**src/rtl/senha_pkg.sv**
```systemverilog
// Shared types and widths for the keypad code controller (controlador_senha).
package senha_pkg;

    typedef enum logic [1:0] {
        IDLE   = 2'd0,
        ENTRY  = 2'd1,
        EVAL   = 2'd2,
        LOCKED = 2'd3
    } state_t;

    localparam int IDX_W      = 2;
    localparam int TRIES_W    = 2;
    localparam int LOCK_CNT_W = 16;
    localparam int TO_CNT_W   = 16;

    // Digit i of the stored code lives at code[4i+3:4i]; digit 0 is entered first.
    function automatic logic [3:0] code_digit(input logic [15:0] code,
                                              input logic [IDX_W-1:0] idx);
        return code[{idx, 2'b00} +: 4];
    endfunction

endpackage

```
**src/rtl/comparador_4bits.sv**
```systemverilog
// Single 4-bit equality comparator shared by all digit positions of the code entry.
module comparador_4bits (
    input  logic [3:0] a_i,
    input  logic [3:0] b_i,
    output logic       eq_o
);

    assign eq_o = (a_i == b_i);

endmodule

```
**src/rtl/controlador_senha.sv**
```systemverilog
// Keypad code controller: arms/disarms on a correct code, latches intrusion alarm, locks out after repeated failures.
// Optional feature: define SENHA_TIMEOUT_EN to discard a partial entry after TIMEOUT_CYCLES idle cycles.
module controlador_senha
    import senha_pkg::*;
#(
    parameter int N_DIGITS       = 4,
    parameter int MAX_TRIES      = 3,
    parameter int LOCK_CYCLES    = 1000,
    parameter int TIMEOUT_CYCLES = 500
) (
    input  logic        clk,
    input  logic        rst_n,
    input  logic        key_valid,
    input  logic [3:0]  key_digit,
    input  logic        key_clear,
    input  logic [15:0] code,
    input  logic        sensor,
    output logic        armed,
    output logic        alarm,
    output logic        locked,
    output logic        code_ok,
    output logic        fail,
    output logic [1:0]  tries_left
);

    if (N_DIGITS < 1 || N_DIGITS > 4 || MAX_TRIES < 1 || MAX_TRIES > 3 ||
        LOCK_CYCLES < 1 || LOCK_CYCLES > (2 ** LOCK_CNT_W) ||
        TIMEOUT_CYCLES < 1 || TIMEOUT_CYCLES > (2 ** TO_CNT_W)) begin : g_param_check
        $error("controlador_senha: parameter out of range");
    end

    localparam logic [IDX_W-1:0]      LAST_IDX   = IDX_W'(N_DIGITS - 1);
    localparam logic [TRIES_W-1:0]    TRIES_INIT = TRIES_W'(MAX_TRIES);
    localparam logic [LOCK_CNT_W-1:0] LOCK_LAST  = LOCK_CNT_W'(LOCK_CYCLES - 1);

    state_t                state_q, state_d;
    logic [IDX_W-1:0]      idx_q, idx_d;
    logic                  mism_q, mism_d;
    logic                  armed_q, armed_d;
    logic                  alarm_q, alarm_d;
    logic                  ok_q, ok_d;
    logic                  fail_q, fail_d;
    logic [TRIES_W-1:0]    tries_q, tries_d;
    logic [LOCK_CNT_W-1:0] lock_cnt_q, lock_cnt_d;
    logic                  digit_eq;
    logic                  timeout_hit;

    comparador_4bits u_cmp (
        .a_i  (key_digit),
        .b_i  (code_digit(code, idx_q)),
        .eq_o (digit_eq)
    );

`ifdef SENHA_TIMEOUT_EN
    localparam logic [TO_CNT_W-1:0] TO_LAST = TO_CNT_W'(TIMEOUT_CYCLES - 1);

    logic [TO_CNT_W-1:0] to_cnt_q, to_cnt_d;

    // Counts consecutive keyless cycles in ENTRY; any key or leaving ENTRY restarts it.
    always_comb begin
        to_cnt_d    = '0;
        timeout_hit = 1'b0;
        if (state_q == ENTRY && !key_valid && !key_clear) begin
            if (to_cnt_q == TO_LAST) timeout_hit = 1'b1;
            else                     to_cnt_d    = to_cnt_q + TO_CNT_W'(1);
        end
    end

    always_ff @(posedge clk or negedge rst_n) begin
        if (!rst_n) to_cnt_q <= '0;
        else        to_cnt_q <= to_cnt_d;
    end
`else
    assign timeout_hit = 1'b0;
`endif

    always_comb begin
        state_d    = state_q;
        idx_d      = idx_q;
        mism_d     = mism_q;
        armed_d    = armed_q;
        alarm_d    = alarm_q;
        ok_d       = 1'b0;
        fail_d     = 1'b0;
        tries_d    = tries_q;
        lock_cnt_d = '0;

        if (armed_q && sensor) alarm_d = 1'b1;

        unique case (state_q)
            IDLE, ENTRY: begin
                if (key_clear || timeout_hit) begin
                    state_d = IDLE;
                    idx_d   = '0;
                    mism_d  = 1'b0;
                end else if (key_valid) begin
                    mism_d = mism_q | ~digit_eq;
                    if (idx_q == LAST_IDX) begin
                        idx_d   = '0;
                        state_d = EVAL;
                    end else begin
                        idx_d   = idx_q + IDX_W'(1);
                        state_d = ENTRY;
                    end
                end
            end
            EVAL: begin
                state_d = IDLE;
                idx_d   = '0;
                mism_d  = 1'b0;
                if (!mism_q) begin
                    ok_d    = 1'b1;
                    armed_d = ~armed_q;
                    // Disarming clears the alarm even if the sensor fires on this same edge.
                    if (armed_q) alarm_d = 1'b0;
                    tries_d = TRIES_INIT;
                end else begin
                    fail_d  = 1'b1;
                    tries_d = tries_q - TRIES_W'(1);
                    if (tries_q == TRIES_W'(1)) state_d = LOCKED;
                end
            end
            LOCKED: begin
                if (lock_cnt_q == LOCK_LAST) begin
                    state_d = IDLE;
                    tries_d = TRIES_INIT;
                end else begin
                    lock_cnt_d = lock_cnt_q + LOCK_CNT_W'(1);
                end
            end
            default: state_d = IDLE;
        endcase
    end

    always_ff @(posedge clk or negedge rst_n) begin
        if (!rst_n) begin
            state_q    <= IDLE;
            idx_q      <= '0;
            mism_q     <= 1'b0;
            armed_q    <= 1'b0;
            alarm_q    <= 1'b0;
            ok_q       <= 1'b0;
            fail_q     <= 1'b0;
            tries_q    <= TRIES_INIT;
            lock_cnt_q <= '0;
        end else begin
            state_q    <= state_d;
            idx_q      <= idx_d;
            mism_q     <= mism_d;
            armed_q    <= armed_d;
            alarm_q    <= alarm_d;
            ok_q       <= ok_d;
            fail_q     <= fail_d;
            tries_q    <= tries_d;
            lock_cnt_q <= lock_cnt_d;
        end
    end

    assign armed      = armed_q;
    assign alarm      = alarm_q;
    assign locked     = (state_q == LOCKED);
    assign code_ok    = ok_q;
    assign fail       = fail_q;
    assign tries_left = tries_q;

endmodule

```
**config.mk**
```make
export PLATFORM = ihp-sg13g2
export DESIGN_NAME = controlador_senha
export DESIGN_NICKNAME = d
export VERILOG_FILES = /design/src/rtl/senha_pkg.sv /design/src/rtl/comparador_4bits.sv /design/src/rtl/controlador_senha.sv
export SDC_FILE = /design/constraint.sdc
export NUM_CORES = 1
export LEC_CHECK = 0
export BUFFER_PORTS_ARGS = -buffer_cell sg13g2_buf_2
export CORE_MARGIN = 22
export CORE_UTILIZATION = 47
export CTS_CLUSTER_DIAMETER = 200
export DETAILED_ROUTE_END_ITERATION = 7
export GPL_ROUTABILITY_DRIVEN = 0
export GPL_TIMING_DRIVEN = 0
export PLACE_DENSITY = 0.8
export SYNTH_ARGS = -nofsm -noshare
export SYNTH_HDL_FRONTEND = slang
export SYNTH_HIERARCHICAL = 1
export SYNTH_SLANG_ARGS = --single-unit
```
**constraint.sdc**
```tcl
create_clock -name clk -period 1 [get_ports clk]
set_input_delay 0.1 -clock clk [delete_from_list [all_inputs] [get_ports clk]]
set_output_delay 0.1 -clock clk [all_outputs]
set_load 0.01 [all_outputs]
```
==> flow_metrics.tcl, run 1 <==
set metrics [dict create \
    r2r_slack_ps -70 \
    first_global_vias 1274 \
    synthMostInstantiatedCell "dfrbpq_1" \
    die_h_um 118 \
    num_antenna_cells 0 \
    io_buffer_count 31 \
    p_leak_nw 144 \
    crit_required_ps 1070 \
    design_area_um2 3280 \
    cap_violations 0 \
    grt-ovfl-total 0 \
    maxSlewViolCount 0 \
    h-tree-depth 2 \
    tightest_slew_ps 224 \
    stdcell_count 210 \
    drtPass1Iterations 4 \
    core_region_area_um2 5270 \
    dieArea_um2 13900 \
    ioPinCount 32 \
    synth_cells 147 \
    hold_ws_ps 99.8 \
    fmax_mhz 933 \
    crit_arrival_ps 1140 \
    crit_fanout 8 \
    clock_skew_ps 5.13 \
    clock-sinks 27 \
    status "complete, but fails checks" \
    vias_per_cell 6.06 \
    ys_seq_elements 27 \
    synth_common_cells "dfrbpq_1 (27), nor2_1 (22), nand2_1 (12), inv_1 (11), xnor2_1 (11)" \
    period_minus_slack_ps 1070 \
    nNetsFinal 236 \
    cts_buffer_depth 2 \
    fillerInstances 263 \
    wl_metal4_um 117 \
    wirelength_mm 5.30 \
    cts_tree "built" \
    grt_setup_unrepaired "yes" \
    synthFlopType "dfrbpq_1" \
    clock-root-buffer "buf_4" \
    min_path_type "primary input to register" \
    dr_wl_metal3_mm 1.85 \
    rows 19 \
    seq_area_frac_synth_pct 51.4 \
    drt_iter0_markers 84 \
    synth_area_um2 2570 \
    syn_nets 172 \
    p_per_area_nw_per_um2 646 \
    worst_slack_ps -71.7 \
    grt_pass1_wl_mm 8.27 \
    syn2layout_area_growth_pct 27.6 \
    track_usage_pct 5.43 \
    fin_crit_sh_pct 107 \
    peakVddDrop_mv 4.74 \
    syn_avg_cell_area_um2 17.5 \
    grt_antenna_before_repair 0 \
    drv_fanout 0 \
    power_mw 2.12 \
    tapCellCount 0 \
    initial_utilization_pct 48.8 \
    setup_viol 12 \
    wl_per_cell_um 25.2 \
    synth_area_leaders "dfrbpq_1 (51%), nor2_1 (6.2%), xnor2_1 (6.2%)" \
    synth_cell_types 22 \
    antenna_left 0 \
    grt_max_degree 9 \
    slew_headroom_pct 91.1 \
    route.detailed.drc 0 \
    wl_metal2_mm 3.33 \
    yosys_warnings 4 \
    cts_buffers 5 \
    clk_latency_ps 190 \
    cts-hold-fix-buffers 0 \
    placed_area_um2 2930 \
    hold_violations 0 \
    yosys.area.top_type "dfrbpq_1" \
    violations "setup timing" \
    dieWidth_um 118 \
    end_kind "register" \
    path_clk_slew_ps 50 \
    place_inst 187 \
    synth_top_cell_area_share_pct 51.4 \
    crit_type "register to register" \
    vias 1272 \
    topRoutingLayerUsed "Metal4" \
    dpl.hpwl_mm 3.98 \
    crit_path_start_kind "register" \
    drive_gt1_share_pct 31.0 \
]
-- state kept, by name, summed over array words and instances (netlist names) --
name        flops
code_ok         1
lock_cnt_q     16
alarm           1
fail            1
idx_q           2
mism_q          1
tries_left      2
state_q         2
armed           1
-- per-layer routing --
layer / up-vias / GRT usage [%]
Metal1: 654 / -
Metal2: 590 / 16.3
Metal3: 28 / 6.72
Metal4: 0 / 0
Metal5: - / 0
-- final timing paths --
path                       cells past startpoint          start       endpoint
setup / recovery                               7  lock_cnt_q[1]     state_q[0]
hold / removal                                 3         sensor          alarm
setup reg to reg                               7  lock_cnt_q[1]     state_q[0]
hold reg to reg                                2          alarm          alarm
max in group asynchronous                      3          rst_n          armed
min in group asynchronous                      3          rst_n  lock_cnt_q[1]
-- layout by cell type, fill, tap and decap left out, drive strengths merged --
cell,instances
buf,67
dfrbpq,27
nor2,22
inv,12
nand2,12
xnor2,11
a21oi,9
o21ai,8
xor2,8
nor4,8
nand3,5
mux4,4
nor3,4
nand4,3
nand2b,3
nand3b,2
a22oi,2
or4,1
and3,1
and2,1
-- per-stage QoR --
step / utilization, % / setup WS (ps) / TNS (ps)
after detailed placement: 55.5 / -272 / -3130
after CTS: 61.2 / -70.2 / -510
after global routing: 62.3 / -158 / -1740
after floorplan: - / -5.41 / -5.41
after global placement: 54.2 / -147 / -1400
final: 62.3 / -71.7 / -539
-- logic make-up (layout without fill, tap and decap cells) --
logic type	after synthesis	after routing	synth area share, %
compound gates	19	19	6.84
xor+xnor	19	19	10.7
buf+inv	16	79	3.81
flops	27	27	51.4
mux	4	4	5.92
simple gates	62	62	21.3
-- report_power, final --
group,switching (mW),total [mW],internal [mW]
combinational,0.0838,0.191,0.107
sequential,0.0313,1.52,1.49
clock,0.219,0.407,0.188
-- what timing repair did --
action,4_1_cts,5_1_grt
setup buffers,14,4
pin swaps,10,13
setup endpoints to repair,17,17
resized for setup,22,6
endpoints found under the hold margin,0,0
-- area by class of cell --
cell class	count	area [µm²]	area share [%]
multi-input combinational	104	1240	37.8
sequential	27	1340	40.7
timing repair buffer	58	530	16.1
clock buffer	5	72.6	2.21
buffer	4	38.1	1.16
inverter	11	59.9	1.82
clock inverter	1	5.44	0.166
-- critical path, cell delays in order (launching register included) --
cell and delay, ps:
dfrbpq_2 190, nand3_1 80, buf_2 100, buf_8 80, or4_1 190, o21ai_1 110
buf_4 150, a22oi_1 50
No activity file was read; power rests on OpenSTA's default activity.
==> inputs of run 2 (changes only) <==
--- a/config.mk
+++ b/config.mk
@@ -5,6 +5,7 @@
 export SDC_FILE = /design/constraint.sdc
 export NUM_CORES = 1
 export LEC_CHECK = 0
+export ABC_AREA = 1
 export BUFFER_PORTS_ARGS = -buffer_cell sg13g2_buf_2
 export CORE_MARGIN = 22
 export CORE_UTILIZATION = 47
==> flow_metrics.tcl, run 2 <==
set metrics [dict create \
    status "complete, but fails checks" \
    violations "setup timing" \
    design_area_um2 3300 \
    yosys_warnings 4 \
    p_per_area_nw_per_um2 762 \
    synth_cell_types 19 \
    cts_buffer_depth 2 \
    cts-hold-fix-buffers 0 \
    first_global_vias 1441 \
    largest_reg_flops 16 \
    route.detailed.drc 0 \
    grt_setup_unrepaired "yes" \
    worstHoldStart "sensor" \
    r2r_slack_ps -260 \
    p_leak_nw 118 \
    crit_chain "nand3_1 -> nor3_2 -> nand4_1 -> buf_2 -> nor3_2 -> nand3_1 -> nand2b_2 -> nor2b_2" \
    peakVddDrop_mv 16.9 \
    h-tree-depth 2 \
    tapCellCount 0 \
    syn2layout_area_growth_pct 35.2 \
    hold_ws_ps 93.4 \
    dieWidth_um 116 \
    dieArea_um2 13500 \
    period_minus_slack_ps 1260 \
    crit_type "register to register" \
    setup_viol 18 \
    num_antenna_cells 0 \
    crit_path_start_kind "register" \
    wirelength_mm 5.62 \
    path_clk_slew_ps 50 \
    max_stage_delay_ps 190 \
    synth_area_um2 2440 \
    grt_max_degree 9 \
    reg2reg_depth 8 \
    initial_utilization_pct 50.1 \
    wl_per_cell_um 23.6 \
    synth_area_leaders "dfrbpq_1 (54%), nor2_1 (8.9%), nand2_1 (6.8%)" \
    dpl.hpwl_mm 4.05 \
    maxSlewViolCount 0 \
    antenna_left 0 \
    crit_arrival_ps 1340 \
    worst_slack_ps -257 \
    clock-sinks 27 \
    fmax_mhz 796 \
    dr_wl_metal3_mm 2.26 \
    r2r-end "lock_cnt_q[15]" \
    slowest_stage "dfrbpq_2" \
    drv_fanout 0 \
    wl_metal2_mm 3.13 \
    drive_gt1_share_pct 38.7 \
    cts_tree "built" \
    synth_common_cells "nor2_1 (30), dfrbpq_1 (27), nand2_1 (23), inv_1 (22), a21oi_1 (12)" \
    yosys.area.top_type "dfrbpq_1" \
    vias_per_cell 5.77 \
    core_region_area_um2 4870 \
    mostFrequentLayoutCells "buf_2 (38), buf_1 (28), dfrbpq_1 (23)" \
    ioPinCount 32 \
    syn_avg_cell_area_um2 15.1 \
    grt-ovfl-total 0 \
    wl_metal4_um 234 \
    crit_fanout 5 \
    slew_headroom_pct 90.9 \
    crit_required_ps 1080 \
    cp-startpoint "lock_cnt_q[0]" \
    min_path_type "primary input to register" \
    syn_nets 187 \
    grt_antenna_before_repair 0 \
    cap_violations 0 \
    synthFlopType "dfrbpq_1" \
    seq_area_frac_synth_pct 54.2 \
    clk_latency_ps 200 \
    grt_pass1_wl_mm 9.17 \
    synth_top_cell_area_share_pct 54.2 \
    final_common_cell "buf_2" \
    track_usage_pct 5.98 \
    nNetsFinal 264 \
    clock_skew_ps 3.58 \
    hold_violations 0 \
    drtPass1Iterations 4 \
    regMostFlops "lock_cnt_q" \
    clock-root-buffer "buf_4" \
    placed_area_um2 2780 \
    drt_iter0_markers 119 \
    synth_cells 162 \
    synthMostInstantiatedCell "nor2_1" \
    whs_path_depth 3 \
    min_to "alarm" \
    cts_buffers 5 \
    die_h_um 116 \
    rows 18 \
    tightest_slew_ps 228 \
    vias 1373 \
    ys_seq_elements 27 \
    fin_crit_sh_pct 126 \
    end_kind "register" \
    r2r_start "lock_cnt_q[0]" \
    io_buffer_count 31 \
]
## run 2: cell types whose count changed in the layout (fill, tap and decap cells not counted), sizes merged, moves of 4 or more
| cell | delta |
|---|---|
| buf | +8 |
| inv | +11 |
| mux4 | -4 |
| nand2 | +11 |
| nor2 | +8 |
| nor3 | +9 |
| nor4 | -7 |
| xnor2 | -7 |
| xor2 | -7 |
## run 2: worst max-delay path by stage
stage,to,slack [ps],depth (start not counted)
CTS,lock_cnt_q[15],-280,7
global route,lock_cnt_q[15],-340,8
detailed placement,lock_cnt_q[15],-400,7
finish,lock_cnt_q[15],-260,8
floorplan,lock_cnt_q[15],-160,7
global placement,lock_cnt_q[15],-280,7
## run 2: layout make-up
type,count,area (µm²)
Fill cell,241,1570
Sequential cell,27,1330
Multi-Input combinational cell,113,1110
Timing Repair Buffer,70,633
Inverter,22,145
Clock buffer,5,72.6
Clock inverter,1,5.44
## run 2: what timing repair did
action / in CTS / in global routing
endpoints found under the setup margin: 20 / 21
setup buffers: 43 / 14
pin swaps: 19 / 15
resized for setup: 30 / 26
## run 2: kinds of logic after synthesis
logic type / count (synthesis) / synth area share [%]
compound gates: 28 / 10.8
xor+xnor: 5 / 2.97
buf+inv: 22 / 4.91
flops: 27 / 54.2
simple gates: 80 / 27.1
## run 2: worst max-delay path: cells and delay by family, from the launching register on
family        cells  cell delay [ps]
buf+inv           1              110
simple gates      7              830
flops             1              190
## run 2: through the flow
stage / setup WS (ps) / power, mW / TNS, ps / utilization [%] / instances
after global placement: -278 / 1.99 / -2550 / 56.1 / 193
after floorplan: -157 / 1.86 / -395 / - / 162
final: -257 / 2.51 / -1640 / 67.8 / 238
after CTS: -280 / 2.49 / -3060 / 65.3 / 236
after detailed placement: -402 / 2.02 / -3800 / 57.1 / 200
after global routing: -337 / 2.62 / -3140 / 67.8 / 238
## run 2: metal layers
layer	part of all wire [%]	GRT usage [%]	up-vias
Metal1	-	-	708
Metal2	56	16.1	624
Metal3	40	8.69	41
Metal4	4.2	0.0697	0
Metal5	0	0	-
## run 2: where the power goes
part	internal (mW)	switching [mW]
logic	0.197	0.241
registers	1.59	0.0597
clock network	0.188	0.234
total	1.98	0.535
==> inputs of run 3 (changes only) <==
--- a/config.mk
+++ b/config.mk
@@ -7,13 +7,14 @@
 export LEC_CHECK = 0
 export ABC_AREA = 1
 export BUFFER_PORTS_ARGS = -buffer_cell sg13g2_buf_2
-export CORE_MARGIN = 22
+export CORE_MARGIN = 17
 export CORE_UTILIZATION = 47
 export CTS_CLUSTER_DIAMETER = 200
 export DETAILED_ROUTE_END_ITERATION = 7
 export GPL_ROUTABILITY_DRIVEN = 0
 export GPL_TIMING_DRIVEN = 0
 export PLACE_DENSITY = 0.8
+export SETUP_SLACK_MARGIN = 0.5
 export SYNTH_ARGS = -nofsm -noshare
 export SYNTH_HDL_FRONTEND = slang
 export SYNTH_HIERARCHICAL = 1
==> flow_metrics.tcl, run 3 (synthesis gave the netlist of run 2 again) <==
set metrics [dict create \
    status "complete, but fails checks" \
    violations "setup timing" \
    dpl.hpwl_mm 3.87 \
    cts-hold-fix-buffers 0 \
    drive_gt1_share_pct 45.9 \
    h-tree-depth 2 \
    hold_violations 0 \
    cts_buffer_depth 2 \
    hold_ws_ps 139 \
    mostFrequentLayoutCells "buf_1 (48), buf_2 (39), dfrbpq_1 (19)" \
    maxSlewViolCount 0 \
    tapCellCount 0 \
    die_h_um 106 \
    clk_latency_ps 200 \
    crit_path_start_kind "register" \
    initial_utilization_pct 50.1 \
    crit_buf_inv 2 \
    clock-root-buffer "buf_4" \
    crit_chain "nand3_1 -> nor3_2 -> nand4_1 -> buf_2 -> nor3_2 -> nand3_1 -> buf_1 -> nand2_2 -> nor2_1" \
    worst_slack_ps -241 \
    wirelength_mm 6.60 \
    slowest_stage "dfrbpq_2" \
    clock_skew_ps 7.44 \
    critical-path-top-delay-family "simple AND/OR/NAND/NOR gates" \
    setup_viol 17 \
    grt_antenna_before_repair 0 \
    ioPinCount 32 \
    tightest_slew_ps 240 \
    cap_violations 0 \
    peakVddDrop_mv 7.71 \
    p_leak_nw 99.7 \
    first_global_vias 1426 \
    period_minus_slack_ps 1240 \
    wl_per_cell_um 24.6 \
    placed_area_um2 2860 \
    drt_iter0_markers 142 \
    slew_headroom_pct 90.4 \
    num_antenna_cells 0 \
    largest_reg_flops 16 \
    rows 18 \
    cts_tree "built" \
    stdcell_count 268 \
    dieArea_um2 11200 \
    route.detailed.drc 0 \
    vias_per_cell 5.80 \
    crit_fanout 4 \
    fmax_mhz 806 \
    place_inst 199 \
    antenna_left 0 \
    regMostFlops "lock_cnt_q" \
    cts_buffers 5 \
    track_usage_pct 7.72 \
    fin_crit_sh_pct 124 \
    core_region_area_um2 4870 \
    grt-ovfl-total 0 \
    r2r_start "lock_cnt_q[0]" \
    syn2layout_area_growth_pct 57.2 \
    crit_required_ps 1090 \
    crit_arrival_ps 1330 \
    grt_setup_unrepaired "yes" \
    drv_fanout 0 \
    end_kind "register" \
    path_clk_slew_ps 50 \
    crit_type "register to register" \
    worstHoldStart "sensor" \
    place_ws_ps -403 \
    vias 1554 \
    grt_max_degree 9 \
    max_stage_delay_ps 200 \
    clock-sinks 27 \
    min_path_type "primary input to register" \
    dieWidth_um 106 \
    design_area_um2 3840 \
    cp-startpoint "lock_cnt_q[0]" \
    nNetsFinal 292 \
    io_buffer_count 31 \
    grt_pass1_wl_mm 9.36 \
    p_per_area_nw_per_um2 721 \
    final_common_cell "buf_1" \
    drtPass1Iterations 4 \
]
==> run 3: cell types whose count changed in the layout (fill, tap and decap cells not counted), moves of 3 or more <==
| cell | delta |
|---|---|
| buf_8 | +6 |
| a21oi_1 | -4 |
| inv_2 | +3 |
| nor3_2 | +5 |
| dfrbpq_2 | +4 |
| nor3_1 | -5 |
| dfrbpq_1 | -4 |
| buf_1 | +20 |
| buf_16 | +3 |
| inv_1 | -6 |
| a21oi_2 | +4 |
==> run 3: metal layers <==
layer / GRT usage [%] / wire length [µm] / vias up
Metal3: 10.5 / 2460 / 71
Metal1: - / - / 766
Metal5: 0 / 0 / -
Metal4: 0.175 / 444 / 0
Metal2: 21.7 / 3700 / 717
==> run 3: timing repair <==
| action | CTS | global route |
|---|---|---|
| pin swaps | 24 | 21 |
| hold endpoints to repair | 0 | 0 |
| endpoints found under the setup margin | 41 | 42 |
| setup buffers | 43 | 18 |
| resized for setup | 38 | 28 |
| cloned | 0 | 0 |
==> run 3: worst reg2reg max path: stages (launching register included) <==
cell and delay, ps:
dfrbpq_2 200, nand3_1 140, nor3_2 120, nand4_1 110, buf_2 110, nor3_2 130
nand3_1 140, buf_1 120, nand2_2 30, nor2_1 30
==> run 3: layout make-up <==
type | instances | area (µm²)
clock buffers | 7 | 87.1
clock inverters | 1 | 5.44
fillers | 186 | 1030
inverters | 22 | 174
multi-input cells | 113 | 1180
flip-flops and latches | 27 | 1340
repair buffers | 98 | 1050
==> run 3: path summary, 6_finish.rpt <==
check | to | slack, ps | depth (start not counted)
setup / recovery | lock_cnt_q[14] | -240 | 9
hold / removal | alarm | 140 | 3
setup reg to reg | lock_cnt_q[14] | -240 | 9
hold reg to reg | lock_cnt_q[0] | 260 | 1
max in group asynchronous | lock_cnt_q[15] | 520 | 3
min in group asynchronous | idx_q[0] | 300 | 2
==> run 3: where the power goes <==
group	internal, mW	total, mW	switching, mW
logic	0.323	0.628	0.305
clock network	0.211	0.461	0.250
registers	1.60	1.67	0.0729
total	2.14	2.76	0.628
==> run 3: metrics by stage <==
step                      total power, mW  setup TNS, ps  util [%]
after floorplan                      1.90           -355         -
after global placement               2.02          -1100      57.9
after detailed placement             2.06          -2990      58.8
after CTS                            2.66          -1770      72.5
after global routing                 2.87          -4790      78.8
final                                2.76          -3170      78.8
